===== config.mk =====
export PLATFORM = asap7
export DESIGN_NAME = soc_cluster_seq
export DESIGN_NICKNAME = d
export VERILOG_FILES = /design/src/rtl/soc_cluster_seq_pkg.sv /design/src/rtl/soc_cluster_seq_ch.sv /design/src/rtl/soc_cluster_seq.sv
export SDC_FILE = /design/constraint.sdc
export NUM_CORES = 1
export LEC_CHECK = 0
export BUFFER_PORTS_ARGS = -buffer_cell BUFx2_ASAP7_75t_R
export CAP_MARGIN = 20
export CELL_PAD_IN_SITES_DETAIL_PLACEMENT = 1
export CELL_PAD_IN_SITES_GLOBAL_PLACEMENT = 1
export CORE_ASPECT_RATIO = 1.75
export CORE_MARGIN = 1.5
export CORE_UTILIZATION = 41
export CORNER = BC
export DETAILED_ROUTE_END_ITERATION = 6
export GPL_TIMING_DRIVEN = 1
export PLACE_DENSITY = 0.84
export SYNTH_ARGS = -nofsm -noshare
export SYNTH_HDL_FRONTEND = slang
export SYNTH_HIERARCHICAL = 1
export SYNTH_MINIMUM_KEEP_SIZE = 0
export SYNTH_SLANG_ARGS = --single-unit

===== constraint.sdc =====
# times in ps, capacitances in fF
create_clock -name clk_i -period 280 [get_ports clk_i]
set_clock_uncertainty 5 [all_clocks]
set_input_delay 28 -clock clk_i [delete_from_list [all_inputs] [get_ports clk_i]]
set_output_delay 28 -clock clk_i [all_outputs]
set_load 1 [all_outputs]

===== src/rtl/soc_cluster_seq_pkg.sv =====
// Shared definitions for the cluster power sequencer.
//   cl_state_e  : per-cluster sequencing state, 3-bit encoding that is also
//                 driven on status_o.
//   cl_ctrl_t   : the five power/clock/reset control bits of one cluster.
//   CTRL_OFF    : control values while a cluster is off (and during reset).
//   ctrl_for()  : control values a cluster presents while in a given state.
//   max_int()   : helper for sizing the shared state counter.
package soc_cluster_seq_pkg;

   typedef enum logic [2:0] {
      ST_OFF    = 3'd0,
      ST_PWR_UP = 3'd1,
      ST_CLK_ON = 3'd2,
      ST_BOOT   = 3'd3,
      ST_RUN    = 3'd4,
      ST_DRAIN  = 3'd5,
      ST_ISO    = 3'd6,
      ST_PWR_DN = 3'd7
   } cl_state_e;

   typedef struct packed {
      logic pow;
      logic iso;
      logic clk_en;
      logic rstn;
      logic fetch_en;
   } cl_ctrl_t;

   localparam cl_ctrl_t CTRL_OFF = '{pow: 1'b0, iso: 1'b1, clk_en: 1'b0,
                                     rstn: 1'b0, fetch_en: 1'b0};

   function automatic cl_ctrl_t ctrl_for(input cl_state_e s);
      cl_ctrl_t c;
      c = CTRL_OFF;
      case (s)
         ST_PWR_UP: c = '{pow: 1'b1, iso: 1'b1, clk_en: 1'b0, rstn: 1'b0, fetch_en: 1'b0};
         ST_CLK_ON: c = '{pow: 1'b1, iso: 1'b0, clk_en: 1'b1, rstn: 1'b0, fetch_en: 1'b0};
         ST_BOOT:   c = '{pow: 1'b1, iso: 1'b0, clk_en: 1'b1, rstn: 1'b1, fetch_en: 1'b0};
         ST_RUN:    c = '{pow: 1'b1, iso: 1'b0, clk_en: 1'b1, rstn: 1'b1, fetch_en: 1'b1};
         ST_DRAIN:  c = '{pow: 1'b1, iso: 1'b0, clk_en: 1'b1, rstn: 1'b1, fetch_en: 1'b0};
         ST_ISO:    c = '{pow: 1'b1, iso: 1'b1, clk_en: 1'b0, rstn: 1'b0, fetch_en: 1'b0};
         ST_PWR_DN: c = '{pow: 1'b0, iso: 1'b1, clk_en: 1'b0, rstn: 1'b0, fetch_en: 1'b0};
         default:   c = CTRL_OFF;
      endcase
      return c;
   endfunction

   function automatic int max_int(input int a, input int b);
      return (a > b) ? a : b;
   endfunction

endpackage


===== src/rtl/soc_cluster_seq_ch.sv =====
// Single-cluster power sequencer: FSM plus one shared cycle counter.
// Ports:
//   clk_i, rst_i          clock, asynchronous active-high reset
//   pwr_on_req_i          level request (1 = cluster should be on)
//   boot_addr_i           boot address, captured only on OFF -> PWR_UP
//   pwr_ack_i             power-switch acknowledge (follows pow_o)
//   cluster_busy_i        cluster still active, delays shutdown
//   pow_o/iso_o/clk_en_o/rstn_o/fetch_en_o   registered control outputs
//   boot_addr_o           latched boot address
//   status_o              current state encoding
//   timeout_irq_o         one-cycle pulse when draining timed out
// Every output comes straight from a flop: on each transition the control
// bits for the destination state are loaded together with the state itself.
module soc_cluster_seq_ch
   import soc_cluster_seq_pkg::*;
#(
   parameter int BOOT_ADDR_WIDTH = 64,
   parameter int RST_CYCLES      = 8,
   parameter int DRAIN_TIMEOUT   = 1024
) (
   input  logic                       clk_i,
   input  logic                       rst_i,
   input  logic                       pwr_on_req_i,
   input  logic [BOOT_ADDR_WIDTH-1:0] boot_addr_i,
   input  logic                       pwr_ack_i,
   input  logic                       cluster_busy_i,
   output logic                       pow_o,
   output logic                       iso_o,
   output logic                       clk_en_o,
   output logic                       rstn_o,
   output logic                       fetch_en_o,
   output logic [BOOT_ADDR_WIDTH-1:0] boot_addr_o,
   output logic [2:0]                 status_o,
   output logic                       timeout_irq_o
);

   localparam int CNT_W = $clog2(max_int(RST_CYCLES, DRAIN_TIMEOUT) + 1);
   // Counter is cleared on state entry, so the last cycle of an N-cycle
   // dwell is reached when it reads N-1.
   localparam logic [CNT_W-1:0] RST_LAST   = CNT_W'(RST_CYCLES - 1);
   localparam logic [CNT_W-1:0] DRAIN_LAST = CNT_W'(DRAIN_TIMEOUT - 1);

   cl_state_e                r_state;
   cl_ctrl_t                 r_ctrl;
   logic [CNT_W-1:0]         r_cnt;
   logic [BOOT_ADDR_WIDTH-1:0] r_boot_addr;
   logic                     r_irq;

   always_ff @(posedge clk_i or posedge rst_i) begin
      if (rst_i) begin
         r_state     <= ST_OFF;
         r_ctrl      <= CTRL_OFF;
         r_cnt       <= '0;
         r_boot_addr <= '0;
         r_irq       <= 1'b0;
      end else begin
         r_irq <= 1'b0;
         case (r_state)
            ST_OFF: begin
               if (pwr_on_req_i) begin
                  r_state     <= ST_PWR_UP;
                  r_ctrl      <= ctrl_for(ST_PWR_UP);
                  r_cnt       <= '0;
                  r_boot_addr <= boot_addr_i;
               end
            end
            ST_PWR_UP: begin
               if (pwr_ack_i) begin
                  r_state <= ST_CLK_ON;
                  r_ctrl  <= ctrl_for(ST_CLK_ON);
                  r_cnt   <= '0;
               end
            end
            ST_CLK_ON: begin
               if (r_cnt == RST_LAST) begin
                  r_state <= ST_BOOT;
                  r_ctrl  <= ctrl_for(ST_BOOT);
                  r_cnt   <= '0;
               end else begin
                  r_cnt <= r_cnt + 1'b1;
               end
            end
            ST_BOOT: begin
               r_state <= ST_RUN;
               r_ctrl  <= ctrl_for(ST_RUN);
               r_cnt   <= '0;
            end
            ST_RUN: begin
               if (!pwr_on_req_i) begin
                  r_state <= ST_DRAIN;
                  r_ctrl  <= ctrl_for(ST_DRAIN);
                  r_cnt   <= '0;
               end
            end
            ST_DRAIN: begin
               // An idle cluster always wins over the timeout on the same cycle.
               if (!cluster_busy_i) begin
                  r_state <= ST_ISO;
                  r_ctrl  <= ctrl_for(ST_ISO);
                  r_cnt   <= '0;
               end else if (r_cnt == DRAIN_LAST) begin
                  r_state <= ST_ISO;
                  r_ctrl  <= ctrl_for(ST_ISO);
                  r_cnt   <= '0;
                  r_irq   <= 1'b1;
               end else begin
                  r_cnt <= r_cnt + 1'b1;
               end
            end
            ST_ISO: begin
               r_state <= ST_PWR_DN;
               r_ctrl  <= ctrl_for(ST_PWR_DN);
               r_cnt   <= '0;
            end
            ST_PWR_DN: begin
               if (!pwr_ack_i) begin
                  r_state <= ST_OFF;
                  r_ctrl  <= CTRL_OFF;
                  r_cnt   <= '0;
               end
            end
            default: begin
               r_state <= ST_OFF;
               r_ctrl  <= CTRL_OFF;
               r_cnt   <= '0;
            end
         endcase
      end
   end

   assign pow_o         = r_ctrl.pow;
   assign iso_o         = r_ctrl.iso;
   assign clk_en_o      = r_ctrl.clk_en;
   assign rstn_o        = r_ctrl.rstn;
   assign fetch_en_o    = r_ctrl.fetch_en;
   assign boot_addr_o   = r_boot_addr;
   assign status_o      = r_state;
   assign timeout_irq_o = r_irq;

endmodule


===== src/rtl/soc_cluster_seq.sv =====
// Multi-cluster power sequencer: N_CLUSTERS independent copies of the
// single-cluster sequencer, with per-cluster signals packed side by side
// (cluster c occupies bit c, or slice [c*W +: W] for wide fields).
// Ports:
//   clk_i, rst_i          clock, asynchronous active-high reset
//   pwr_on_req_i          per-cluster on/off level request
//   boot_addr_i           per-cluster boot address
//   pwr_ack_i             per-cluster power-switch acknowledge
//   cluster_busy_i        per-cluster activity flag
//   cluster_pow_o, cluster_iso_o, cluster_clk_en_o, cluster_rstn_o,
//   cluster_fetch_en_o    per-cluster control outputs
//   cluster_boot_addr_o   per-cluster latched boot address
//   status_o              per-cluster 3-bit state
//   timeout_irq_o         per-cluster drain-timeout pulse
module soc_cluster_seq
   import soc_cluster_seq_pkg::*;
#(
   parameter int N_CLUSTERS      = 2,
   parameter int BOOT_ADDR_WIDTH = 64,
   parameter int RST_CYCLES      = 8,
   parameter int DRAIN_TIMEOUT   = 1024
) (
   input  logic                                  clk_i,
   input  logic                                  rst_i,
   input  logic [N_CLUSTERS-1:0]                 pwr_on_req_i,
   input  logic [N_CLUSTERS*BOOT_ADDR_WIDTH-1:0] boot_addr_i,
   input  logic [N_CLUSTERS-1:0]                 pwr_ack_i,
   input  logic [N_CLUSTERS-1:0]                 cluster_busy_i,
   output logic [N_CLUSTERS-1:0]                 cluster_pow_o,
   output logic [N_CLUSTERS-1:0]                 cluster_iso_o,
   output logic [N_CLUSTERS-1:0]                 cluster_clk_en_o,
   output logic [N_CLUSTERS-1:0]                 cluster_rstn_o,
   output logic [N_CLUSTERS-1:0]                 cluster_fetch_en_o,
   output logic [N_CLUSTERS*BOOT_ADDR_WIDTH-1:0] cluster_boot_addr_o,
   output logic [N_CLUSTERS*3-1:0]               status_o,
   output logic [N_CLUSTERS-1:0]                 timeout_irq_o
);

   for (genvar g = 0; g < N_CLUSTERS; g++) begin : g_cluster
      soc_cluster_seq_ch #(
         .BOOT_ADDR_WIDTH (BOOT_ADDR_WIDTH),
         .RST_CYCLES      (RST_CYCLES),
         .DRAIN_TIMEOUT   (DRAIN_TIMEOUT)
      ) u_ch (
         .clk_i          (clk_i),
         .rst_i          (rst_i),
         .pwr_on_req_i   (pwr_on_req_i[g]),
         .boot_addr_i    (boot_addr_i[g*BOOT_ADDR_WIDTH +: BOOT_ADDR_WIDTH]),
         .pwr_ack_i      (pwr_ack_i[g]),
         .cluster_busy_i (cluster_busy_i[g]),
         .pow_o          (cluster_pow_o[g]),
         .iso_o          (cluster_iso_o[g]),
         .clk_en_o       (cluster_clk_en_o[g]),
         .rstn_o         (cluster_rstn_o[g]),
         .fetch_en_o     (cluster_fetch_en_o[g]),
         .boot_addr_o    (cluster_boot_addr_o[g*BOOT_ADDR_WIDTH +: BOOT_ADDR_WIDTH]),
         .status_o       (status_o[g*3 +: 3]),
         .timeout_irq_o  (timeout_irq_o[g])
      );
   end

endmodule


-- After elaboration in Yosys (flattened, before gate mapping)
Index checks and enable logic that the tools add are counted.
- add/sub/neg operators: 2
- eq/ne operators: 30
- multiplexer cells: 54
- reductions and logical operators: 10
- operator list (cell ; count):
    11-bit two-way mux ; 14
    11-bit one-hot mux with 7 select lines ; 2
    5-bit one-hot mux with 8 select lines ; 2
    5-bit two-way mux ; 14
    3-bit one-hot mux with 8 select lines ; 2
    3-bit two-way mux ; 14
    3-bit == test (second input constant) ; 8
    11-bit by 1-bit adder with 11-bit output (second input constant) ; 2
    11-bit by 10-bit == test with 1-bit output (second input constant) ; 2
    11-bit by 3-bit == test with 1-bit output (second input constant) ; 2
    2-bit != test (second input constant) ; 8
    3-bit by 2-bit == test with 1-bit output (second input constant) ; 4
    6-bit AND reduction ; 2
    4-bit AND reduction ; 2
    3-bit by 1-bit == test with 1-bit output (second input constant) ; 2
    3-bit logical NOT ; 2
    1-bit two-way mux ; 6
    3-bit by 2-bit != test with 1-bit output (second input constant) ; 2
    2-bit by 1-bit != test with 1-bit output (second input constant) ; 2
    2-bit AND reduction ; 2
    2-bit OR reduction ; 2
- bits in registers: 168
- input port bits: 136
- output and inout bits: 146
- word-level logic and storage cells: 114

-- Longest topological paths before layout
Gate-level depths: netlist of run 1.
- depth in word-level cells: 4
- depth in mapped cells: 7

-- Hierarchy
The synthesis of run 1 kept the hierarchy.
- modules (own cells, without submodules) (module ; times used ; cells each ; area each (µm²) ; seq. area each (µm²)):
    soc_cluster_seq_ch ; 2 ; 401 ; 58.553 ; 31.843

-- Least setup slack after synthesis of run 1
No wires, ideal clock.
- path type: reg-to-reg
- start point: register g_cluster[0].u_ch.r_cnt[6]
- end point: register g_cluster[0].u_ch.r_ctrl, in the netlist g_cluster[0].u_ch/fetch_en_o
- setup time: 5.7 ps
- arrival: 194.4 ps
- required time: 269.3 ps
- setup slack: 74.9 ps
- cell stages (with the launch flop): 7
- buffers on the path: 1
- period minus slack after synthesis: 205.1 ps
- cell sequence: DFFASRHQNx1 OR4x1 OR4x1 AO22x2 BUFx6f OR2x6 AO32x1
- word-level cells in the longest chain between the ends: 3
- ends and longest elaborated chain (what ; RTL line ; text):
    start, declared ; soc_cluster_seq_ch.sv:45 ; logic [CNT_W-1:0] r_cnt;
    start signal, assigned ; soc_cluster_seq_ch.sv:80 ; r_cnt <= r_cnt + 1'b1;
    start signal, assigned ; soc_cluster_seq_ch.sv:107 ; r_cnt <= r_cnt + 1'b1;
    11-bit by 10-bit == test with 1-bit output or 11-bit by 3-bit == test with 1-bit output (tied branches) ; soc_cluster_seq_ch.sv:101, soc_cluster_seq_ch.sv:75 ;
    3-bit by 2-bit != test with 1-bit output (no line) or 2-bit by 1-bit != test with 1-bit output (tied branches) ; n/a ;
    6-bit AND reduction (no line) (*) ; n/a ;
    end signal, assigned ; soc_cluster_seq_ch.sv:99 ; r_ctrl <= ctrl_for(ST_ISO);
    end signal, assigned ; soc_cluster_seq_ch.sv:103 ; r_ctrl <= ctrl_for(ST_ISO);
    end signal, assigned ; soc_cluster_seq_ch.sv:112 ; r_ctrl <= ctrl_for(ST_PWR_DN);
    end, declared ; soc_cluster_seq_ch.sv:44 ; cl_ctrl_t r_ctrl;
Mark *: on every way between the ends. The rest lies on a longest branch, timed or not.
A chain may end at the register's enable or synchronous reset.

-- Final worst setup path of run 1
- start point: register g_cluster[0].u_ch.r_state[1]
- end point: register g_cluster[0].u_ch.r_boot_addr[54]
- word-level cells in the longest chain between the ends: 2
- ends and longest elaborated chain (what ; RTL line ; text):
    start, declared ; soc_cluster_seq_ch.sv:43 ; cl_state_e r_state;
    start signal, assigned ; soc_cluster_seq_ch.sv:51 ; r_state <= ST_OFF;
    start signal, assigned ; soc_cluster_seq_ch.sv:61 ; r_state <= ST_PWR_UP;
    start signal, assigned ; soc_cluster_seq_ch.sv:69 ; r_state <= ST_CLK_ON;
    3-bit logical NOT ; soc_cluster_seq_ch.sv:58 ; case (r_state)
    2-bit AND reduction (no line) ; n/a ;
    end signal, assigned ; soc_cluster_seq_ch.sv:64 ; r_boot_addr <= boot_addr_i;
    end, declared ; soc_cluster_seq_ch.sv:46 ; logic [BOOT_ADDR_WIDTH-1:0] r_boot_addr;
No other way between the ends.

==> impl_metrics.ini, run 1 <==
[outcome]
status = finished clean

[clock_network]
cts_max_path_buffers = 2
clock_latency_ps = 60
postCtsSetupBuffers = 0
htreeDepth = 4
clk_pin_slew_ps = 11
cts_num_sinks = 168
cts_tree = built
cts-buffers-inserted = 17
cts_root_buffer = BUFx8

[setup_path]
criticalPathCategory = flip-flop to flip-flop
reg2reg_from = g_cluster[0].u_ch/status_o[1]
worst-r2r-cell-count = 6
critPathCaptureType = flip-flop
cp-start-kind = flip-flop
cp_data_arrival_time_ps = 297
r2r_end = g_cluster[0].u_ch/boot_addr_o[54]
path_max_fanout = 34
r2r_setup_slack_ps = 21
cp_data_required_time_ps = 318

[cells_and_area]
finish.net_count = 1718
instances_no_fill = 1757
n_fill_cell = 2268
final_common_cell = BUFx2
multiInputGateArea_um2 = 42.7
ff_latch_area_um2 = 63.7
layout_common_cells = BUFx2, DFFASRHQNx1, TIEHIx1
drive_gt1_share_pct = 53.8
fin_area_um2 = 180
syn2layout_area_growth_pct = 53.4
insertedDiodeCount = 0

[routing]
vias = 11000
drc = 0
routed_via_density = 6.24
routedWlPerCell_um = 2.54
drtIter0Drc = 267
routed_wl_mm = 4.46
ant_nets = 0
drtPass1Iterations = 4

[floorplan]
die-area_um2 = 400
start_util_pct = 41.5
die_w_um = 15.8
die_y_um = 25.4
ios = 282
fp.coreArea_um2 = 282
std_cell_rows = 82

[global_routing]
grt_pass1_wl_mm = 6.26
m3_usage_pct = 30.2
m2_usage_pct = 22.1
grt_max_degree = 37
track_usage_pct = 12.7
gr-max-usage-layer = M3
grt_use_m4_pct = 3.57
grt_pass1_vias = 10800
gr-total-overflow = 0

[synthesis]
netlist_instances = 802
ys_seq_area_share_pct = 54.4
mappedNetlistArea_um2 = 117
yosysWarnings = 34
synth_cell_types = 36
ys_seq_elements = 168
postSynthAreaPerCell_um2 = 0.146

[place]
dp_hpwl_mm = 2.43
gp_congestion = 0.562
dp.cells = 1390
placed_area_um2 = 148
io_buffers = 281

[hold_path]
min_path_type = primary input to flip-flop
holdPathStages = 4
hold_path_startpoint = boot_addr_i[78]
min_to = g_cluster[1].u_ch/boot_addr_o[14]

[pwr]
power.total_uw = 5320
leakage_uw = 0.0935
ir_worst_vdd_uv = 10700
power_density_mw_per_mm2 = 29600

[sta]
period_share_pct = 92.6
finalHoldViolCount = 0
drv_slew = 0
holdWs_ps = 3.13
min_period_ps = 259
timing.fmax_mhz = 3860
grt_setup_unrepaired = no
relSlewSlack_pct = 62.1
setup_tns_ps = 0
tightest_slew_ps = 121
setup_viol = 0

[run]
cap_violations = 0
-- cells in the mapped netlist --
cell type    count  share of area, %
AND4x1           6              0.52
BUFx3            6              0.45
OR5x1            2              0.20
AO32x1           2              0.20
NAND3x1          2              0.27
XNOR2x1          4              0.60
OR3x2            4              0.35
AO21x1          16               1.2
NAND2x1        136                10
NOR2x1          10              0.75
AND2x2          10              0.75
OR4x1           12               1.0
AO211x2          2              0.40
OR2x4            2              0.20
OA21x2         140                12
AO22x2           2              0.25
OR3x1           14               1.0
AOI21x1          2              0.20
AOI211x1         2              0.30
OR2x2            6              0.45
OA211x2          6              0.60
BUFx6f           2              0.25
DFFASRHQNx1    168                54
NOR3x1           4              0.55
BUFx4f           2              0.20
OR2x6            2              0.30
INVx2            6              0.30
OAI21x1          6              0.60
AND5x1           2              0.20
BUFx2           28               1.7
XOR2x2           2              0.27
TIEHIx1          2             0.075
AND3x1          18               1.3
XNOR2x2          2              0.27
AO31x2           6               1.2
INVx1          166               6.2
-- power breakdown --
| group | switching (µW) | internal, µW |
|---|---|---|
| clock | 392 | 640 |
| combinational | 1090 | 1380 |
| sequential | 361 | 1470 |
| total | 1840 | 3480 |
-- metal layers --
layer	wire, µm	vias to the layer above	share of wire [%]
M7	0	-	0
M6	0	0	0
M5	261	0	5.8
M4	400	193	9.0
M3	2530	871	57
M2	1270	6012	28
M1	-	3883	-
-- registers in the layout, summed over array words and instances (netlist names) --
signal and count:
g_cluster.u_ch/boot_addr_o 128, g_cluster.u_ch/clk_en_o 2, g_cluster.u_ch/fetch_en_o 2, g_cluster.u_ch/iso_o 2, g_cluster.u_ch/pow_o 2, g_cluster.u_ch/r_cnt 22, g_cluster.u_ch/rstn_o 2, g_cluster.u_ch/status_o 6
g_cluster.u_ch/timeout_irq_o 2
-- through the flow --
stage | setup WS, ps | util, %
after global routing | 17.6 | 63.7
after detailed placement | 49.1 | 52.5
after CTS | 31.4 | 62.3
after floorplan | 26.6 | -
final | 20.7 | 63.7
after global placement | 52.8 | 52.5
-- cell type report --
cell class                      instances  share of cell area (%)
Sequential cell                       168                    35.5
Timing Repair Buffer                  633                    26.0
Multi-Input combinational cell        422                    23.8
Inverter                              172                    4.25
Tie cell                              168                    4.09
Clock buffer                           24                    3.50
Tap cell                              164                    2.66
Clock inverter                          6                   0.276
-- worst max-delay path, cell delays in order, from the launching register on --
cell and delay, ps:
DFFASRHQNx1 62, INVx2 21, OR4x2 58, BUFx6f 33, NAND2x1 18, OA21x2 18, BUFx2 13
-- logic make-up (layout without fill, tap and decap cells) --
family	count (synthesis)	in the layout	synth area share, %
flops	168	168	54.4
other cells	2	168	0.0747
buf+inv	210	835	9.14
compound gates	184	184	17.1
xor+xnor	8	8	1.15
simple gates	230	230	18.1
-- worst max-delay path by stage --
stage,startpoint,to,slack (ps)
finish,g_cluster[0].u_ch/status_o[1],g_cluster[0].u_ch/boot_addr_o[54],21
floorplan,rst_i,g_cluster[0].u_ch/iso_o,27
global placement,g_cluster[0].u_ch/status_o[1],g_cluster[0].u_ch/boot_addr_o[57],53
detailed placement,g_cluster[0].u_ch/status_o[0],g_cluster[0].u_ch/boot_addr_o[60],49
CTS,g_cluster[0].u_ch/status_o[0],g_cluster[0].u_ch/boot_addr_o[60],31
global route,g_cluster[1].u_ch/status_o[0],g_cluster[1].u_ch/boot_addr_o[29],18
-- what timing repair did --
item                                    in CTS  in global routing
endpoints found under the hold margin      181                 67
endpoints found under the setup margin       0                  0
gates resized for setup                      0                  0
hold buffers                               286                 51
Power figures use the tool's default switching activity.
==> inputs of run 2 (changes only) <==
--- a/config.mk
+++ b/config.mk
@@ -9,13 +9,14 @@
 export CAP_MARGIN = 20
 export CELL_PAD_IN_SITES_DETAIL_PLACEMENT = 1
 export CELL_PAD_IN_SITES_GLOBAL_PLACEMENT = 1
-export CORE_ASPECT_RATIO = 1.75
+export CORE_ASPECT_RATIO = 0.6
 export CORE_MARGIN = 1.5
 export CORE_UTILIZATION = 41
 export CORNER = BC
 export DETAILED_ROUTE_END_ITERATION = 6
 export GPL_TIMING_DRIVEN = 1
 export PLACE_DENSITY = 0.84
+export SETUP_SLACK_MARGIN = 20.0
 export SYNTH_ARGS = -nofsm -noshare
 export SYNTH_HDL_FRONTEND = slang
 export SYNTH_HIERARCHICAL = 1
==> run 2 against run 1 <==
  * Critical path depth unchanged
  * Via count down 0.80%
  * Non-clock buffer count decreased by 8
  * Sequential power about the same
  * First-iteration DRC count decreased by 23%
  * Count of clock-buffer cells in the layout increased by 4
  * Combinational power hardly changed
  * Clock power grew 9%
  * Power rose by 0.69%
  * Largest cell class unchanged
  * Largest power group unchanged
==> impl_metrics.ini, run 2 (synthesis results as in run 1) <==
[floorplan]
die_y_um = 16.1
die-area_um2 = 399
ios = 282
start_util_pct = 41.5
die_w_um = 24.8
fp.coreArea_um2 = 282
std_cell_rows = 48

[global_routing]
grt_pass1_wl_mm = 5.96
gr-total-overflow = 0
grt_pass1_vias = 10400
track_usage_pct = 11.9
grt_max_degree = 63

[routing]
vias = 10900
drc = 0
routedWlPerCell_um = 2.50
routed_via_density = 6.46
routed_wl_mm = 4.20
drtPass1Iterations = 4
drtIter0Drc = 206
ant_nets = 0

[sta]
relSlewSlack_pct = 56.5
tightest_slew_ps = 139
timing.fmax_mhz = 4110
layout_setup_ws_ps = 36.5
min_period_ps = 243
grt_setup_unrepaired = no
holdWs_ps = 1.88
setup_tns_ps = 0
drv_slew = 0
finalHoldViolCount = 0
setup_viol = 0
period_share_pct = 87.0

[setup_path]
cp-start-kind = flip-flop
r2r_setup_slack_ps = 37
reg2reg_from = g_cluster[1].u_ch/status_o[1]
worst-r2r-cell-count = 6
critPathCaptureType = flip-flop
r2r_end = g_cluster[1].u_ch/boot_addr_o[63]
cp_data_arrival_time_ps = 283
cp_data_required_time_ps = 320
criticalPathCategory = flip-flop to flip-flop
path_max_fanout = 42

[cells_and_area]
final_common_cell = BUFx2
instances_no_fill = 1683
ff_latch_area_um2 = 63.7
syn2layout_area_growth_pct = 51.9
multiInputGateArea_um2 = 42.7
drive_gt1_share_pct = 53.6
n_fill_cell = 2218
largest_register_ff_count = 128
insertedDiodeCount = 0
layout_common_cells = BUFx2, DFFASRHQNx1, TIEHIx1
finish.net_count = 1710

[clock_network]
postCtsSetupBuffers = 0
cts_tree = built
clk_pin_slew_ps = 10
cts_max_path_buffers = 2
cts_num_sinks = 168
clock_latency_ps = 60
cts_resized = 0
cts-buffers-inserted = 17
cts_root_buffer = BUFx8
htreeDepth = 4
cts_hold_buf = 272

[place]
dp.cells = 1325
dp_hpwl_mm = 2.36
place_worst_setup_slack_ps = 56.9
io_buffers = 281
gp_congestion = 0.557

[pwr]
ir_worst_vdd_uv = 11400
power_density_mw_per_mm2 = 30100
leakage_uw = 0.0940

[hold_path]
hold_path_startpoint = boot_addr_i[120]
min_path_type = primary input to flip-flop
min_to = g_cluster[1].u_ch/boot_addr_o[56]
holdPathStages = 4

[outcome]
status = finished clean

[run]
cap_violations = 0
-- run 2: metal layers --
metal  vias up  wire [µm]  global-route usage, %  share of wire (%)
M2        5966       1370                   24.2                 33
M7           -          0                      0                  0
M4         243        397                   3.67                9.5
M1        3870          -                      -                  -
M3         790       2190                   24.9                 52
M6           0          0                      0                  0
M5           2        242                   5.27                5.8
-- run 2: worst max path at each step --
stage / to / cells past startpoint / start / slack, ps
finish: g_cluster[1].u_ch/boot_addr_o[63] / 6 / g_cluster[1].u_ch/status_o[1] / 37
global route: g_cluster[1].u_ch/boot_addr_o[61] / 6 / g_cluster[1].u_ch/status_o[0] / 33
CTS: g_cluster[1].u_ch/boot_addr_o[50] / 6 / g_cluster[1].u_ch/status_o[0] / 44
detailed placement: g_cluster[1].u_ch/r_cnt[10] / 5 / g_cluster[1].u_ch/status_o[0] / 57
global placement: g_cluster[1].u_ch/r_cnt[5] / 5 / g_cluster[1].u_ch/status_o[0] / 60
floorplan: g_cluster[0].u_ch/iso_o / 1 / rst_i / 27
-- run 2: critical path, cell delays in order (launching register included) --
cell and delay, ps:
DFFASRHQNx1 63, INVx2 22, OR4x2 45, BUFx6f 29, NAND2x1 18, OA21x2 18, BUFx2 13
-- run 2: power breakdown --
group / leakage, µW / internal (µW) / switching (µW) / total [µW]
logic: 0.0666 / 1360 / 1080 / 2440
registers: 0.0201 / 1470 / 332 / 1800
clock network: 0.00724 / 723 / 395 / 1120
-- run 2: final cells by class --
type | count | share of cell area (%)
clock buffer | 28 | 4.03
sequential | 168 | 35.8
multi-input combinational | 422 | 24.0
tap | 96 | 1.57
timing repair buffer | 625 | 26.0
inverter | 172 | 4.30
clock inverter | 4 | 0.172
tie | 168 | 4.13
-- run 2: stage by stage --
step	power, µW	util (%)	cell area, µm²
finish	5360	63.1	178
global route	5510	63.1	178
CTS	5230	61.7	174
detailed placement	3860	52.0	147
global placement	3820	52.0	147
floorplan	3240	-	124
==> inputs of run 3 (changes only) <==
--- a/config.mk
+++ b/config.mk
@@ -15,7 +15,7 @@
 export CORNER = BC
 export DETAILED_ROUTE_END_ITERATION = 6
 export GPL_TIMING_DRIVEN = 1
-export PLACE_DENSITY = 0.84
+export PLACE_DENSITY = 0.82
 export SETUP_SLACK_MARGIN = 20.0
 export SYNTH_ARGS = -nofsm -noshare
 export SYNTH_HDL_FRONTEND = slang
==> run 3 against run 2 <==
  * Clock power barely moved
  * Combinational power up 5%
  * First-iteration DRC count is 4.9% higher
  * Worst hold slack improved by 0.85 ps
  * Register-to-register slack worse by 24 ps
  * Worst setup slack got worse by 24 ps
==> impl_metrics.ini, run 3 (synthesis results as in run 1) <==
[outcome]
status = finished clean

[clock_network]
cts_tree = built
cts_num_sinks = 168
cts_max_path_buffers = 2
clk_pin_slew_ps = 12
cts_root_buffer = BUFx8
cts-buffers-inserted = 17
htreeDepth = 4
clock_latency_ps = 61

[setup_path]
worst-r2r-cell-count = 6
critPathCaptureType = flip-flop
path_max_fanout = 56
r2r_setup_slack_ps = 13
cp-start-kind = flip-flop
criticalPathCategory = flip-flop to flip-flop
cp_data_arrival_time_ps = 306
reg2reg_from = g_cluster[1].u_ch/status_o[0]
cp_data_required_time_ps = 319
r2r_end = g_cluster[1].u_ch/boot_addr_o[48]

[sta]
setup_tns_ps = 0
period_share_pct = 95.4
timing.fmax_mhz = 3740
tightest_slew_ps = 124
grt_setup_unrepaired = no
setup_viol = 0
relSlewSlack_pct = 61.3
finalHoldViolCount = 0
layout_setup_ws_ps = 13.0
min_period_ps = 267
drv_slew = 0

[cells_and_area]
syn2layout_area_growth_pct = 54.3
final_common_cell = BUFx2
fin_area_um2 = 181
layout_common_cells = BUFx2, DFFASRHQNx1, TIEHIx1
drive_gt1_share_pct = 54.7
instances_no_fill = 1719
largest_register_ff_count = 128
finish.net_count = 1746
insertedDiodeCount = 0

[hold_path]
min_to = g_cluster[1].u_ch/boot_addr_o[54]
holdPathStages = 4
hold_path_startpoint = boot_addr_i[118]
min_path_type = primary input to flip-flop

[global_routing]
grt_use_m4_pct = 3.93
grt_pass1_vias = 10300
gr-max-usage-layer = M3
m3_usage_pct = 25.6
grt_max_degree = 57
m2_usage_pct = 23.7
grt_pass1_wl_mm = 5.94
track_usage_pct = 11.9
gr-total-overflow = 0

[floorplan]
ios = 282
die-area_um2 = 399
std_cell_rows = 48
die_w_um = 24.8
start_util_pct = 41.5
die_y_um = 16.1
fp.coreArea_um2 = 282

[routing]
wl_m3_mm = 2.29
ant_nets = 0
drc = 0
vias = 11100
routed_wl_mm = 4.33
wl_m2_mm = 1.38
routedWlPerCell_um = 2.52
wl_m4_um = 405
drtIter0Drc = 216
drtPass1Iterations = 4
routed_via_density = 6.48

[pwr]
power_density_mw_per_mm2 = 30300
ir_worst_vdd_uv = 13300
leakage_uw = 0.0966

[place]
place_worst_setup_slack_ps = 44.3
io_buffers = 281
gp_congestion = 0.546
dp.cells = 1322
dp_hpwl_mm = 2.41
placed_area_um2 = 146

[run]
cap_violations = 0
==> run 3: cell types whose count changed in the layout (fill, tap and decap cells not counted) <==
cell,change
BUFx3,+7
BUFx2,+24
INVx5,+6
BUFx8,-4
INVx4,+2
BUFx12,+1
BUFx6f,+2
INVx3,-2
==> run 3: timing repair <==
action | in CTS | in global routing
hold buffers | 273 | 80
setup endpoints to repair | 0 | 34
gates resized for setup | 0 | 0
hold endpoints to repair | 176 | 84
setup buffers | 0 | 12
==> run 3: power breakdown <==
group | switching [µW] | total, µW | internal [µW] | leakage (µW)
registers | 338 | 1800 | 1470 | 0.0201
logic | 1120 | 2560 | 1440 | 0.0693
clock network | 433 | 1120 | 687 | 0.00725
total | 1890 | 5480 | 3600 | 0.0966
==> run 3: worst max-delay path: stages, from the launching register on <==
cell and delay (ps):
DFFASRHQNx1 53, INVx2 21, OR4x2 44, BUFx6f 27, NAND2x1 25, OA21x2 20, BUFx2 14
==> run 3: metal layers <==
layer	share of wire, %	vias to the layer above
M6	0	0
M2	32	6085
M7	0	-
M4	9.4	260
M3	53	846
M5	5.8	2
M1	-	3942
==> run 3: how the worst max path moves through the flow <==
stage	start	to	slack (ps)	cells after the start
after floorplan	rst_i	g_cluster[0].u_ch/iso_o	27	1
after global placement	g_cluster[0].u_ch/status_o[0]	g_cluster[0].u_ch/boot_addr_o[14]	50	5
after detailed placement	g_cluster[0].u_ch/status_o[0]	g_cluster[0].u_ch/boot_addr_o[61]	44	5
after CTS	g_cluster[0].u_ch/status_o[0]	g_cluster[0].u_ch/boot_addr_o[55]	28	6
after global routing	g_cluster[1].u_ch/status_o[0]	g_cluster[1].u_ch/boot_addr_o[48]	17	6
final	g_cluster[1].u_ch/status_o[0]	g_cluster[1].u_ch/boot_addr_o[48]	13	6
==> run 3: stage by stage <==
stage | power (µW) | hold slack (ps) | utilization, %
6_report | 5480 | 2.73 | 64.1
5_1_grt | 5640 | -0.457 | 64.1
4_1_cts | 5280 | -24.0 | 61.6
3_5_place_dp | 3860 | 34.9 | 51.9
3_3_place_gp | 3820 | 34.8 | 51.9
2_1_floorplan | 3240 | 27.9 | -
==> run 3: area by class of cell <==
type | instances | area, µm²
tie | 168 | 7.35
tap | 96 | 2.80
inverter | 172 | 7.64
timing repair buffer | 661 | 49.1
clock buffer | 22 | 6.47
clock inverter | 10 | 0.948
multi-input combinational | 422 | 42.7
sequential | 168 | 63.7
fill | 2238 | 101
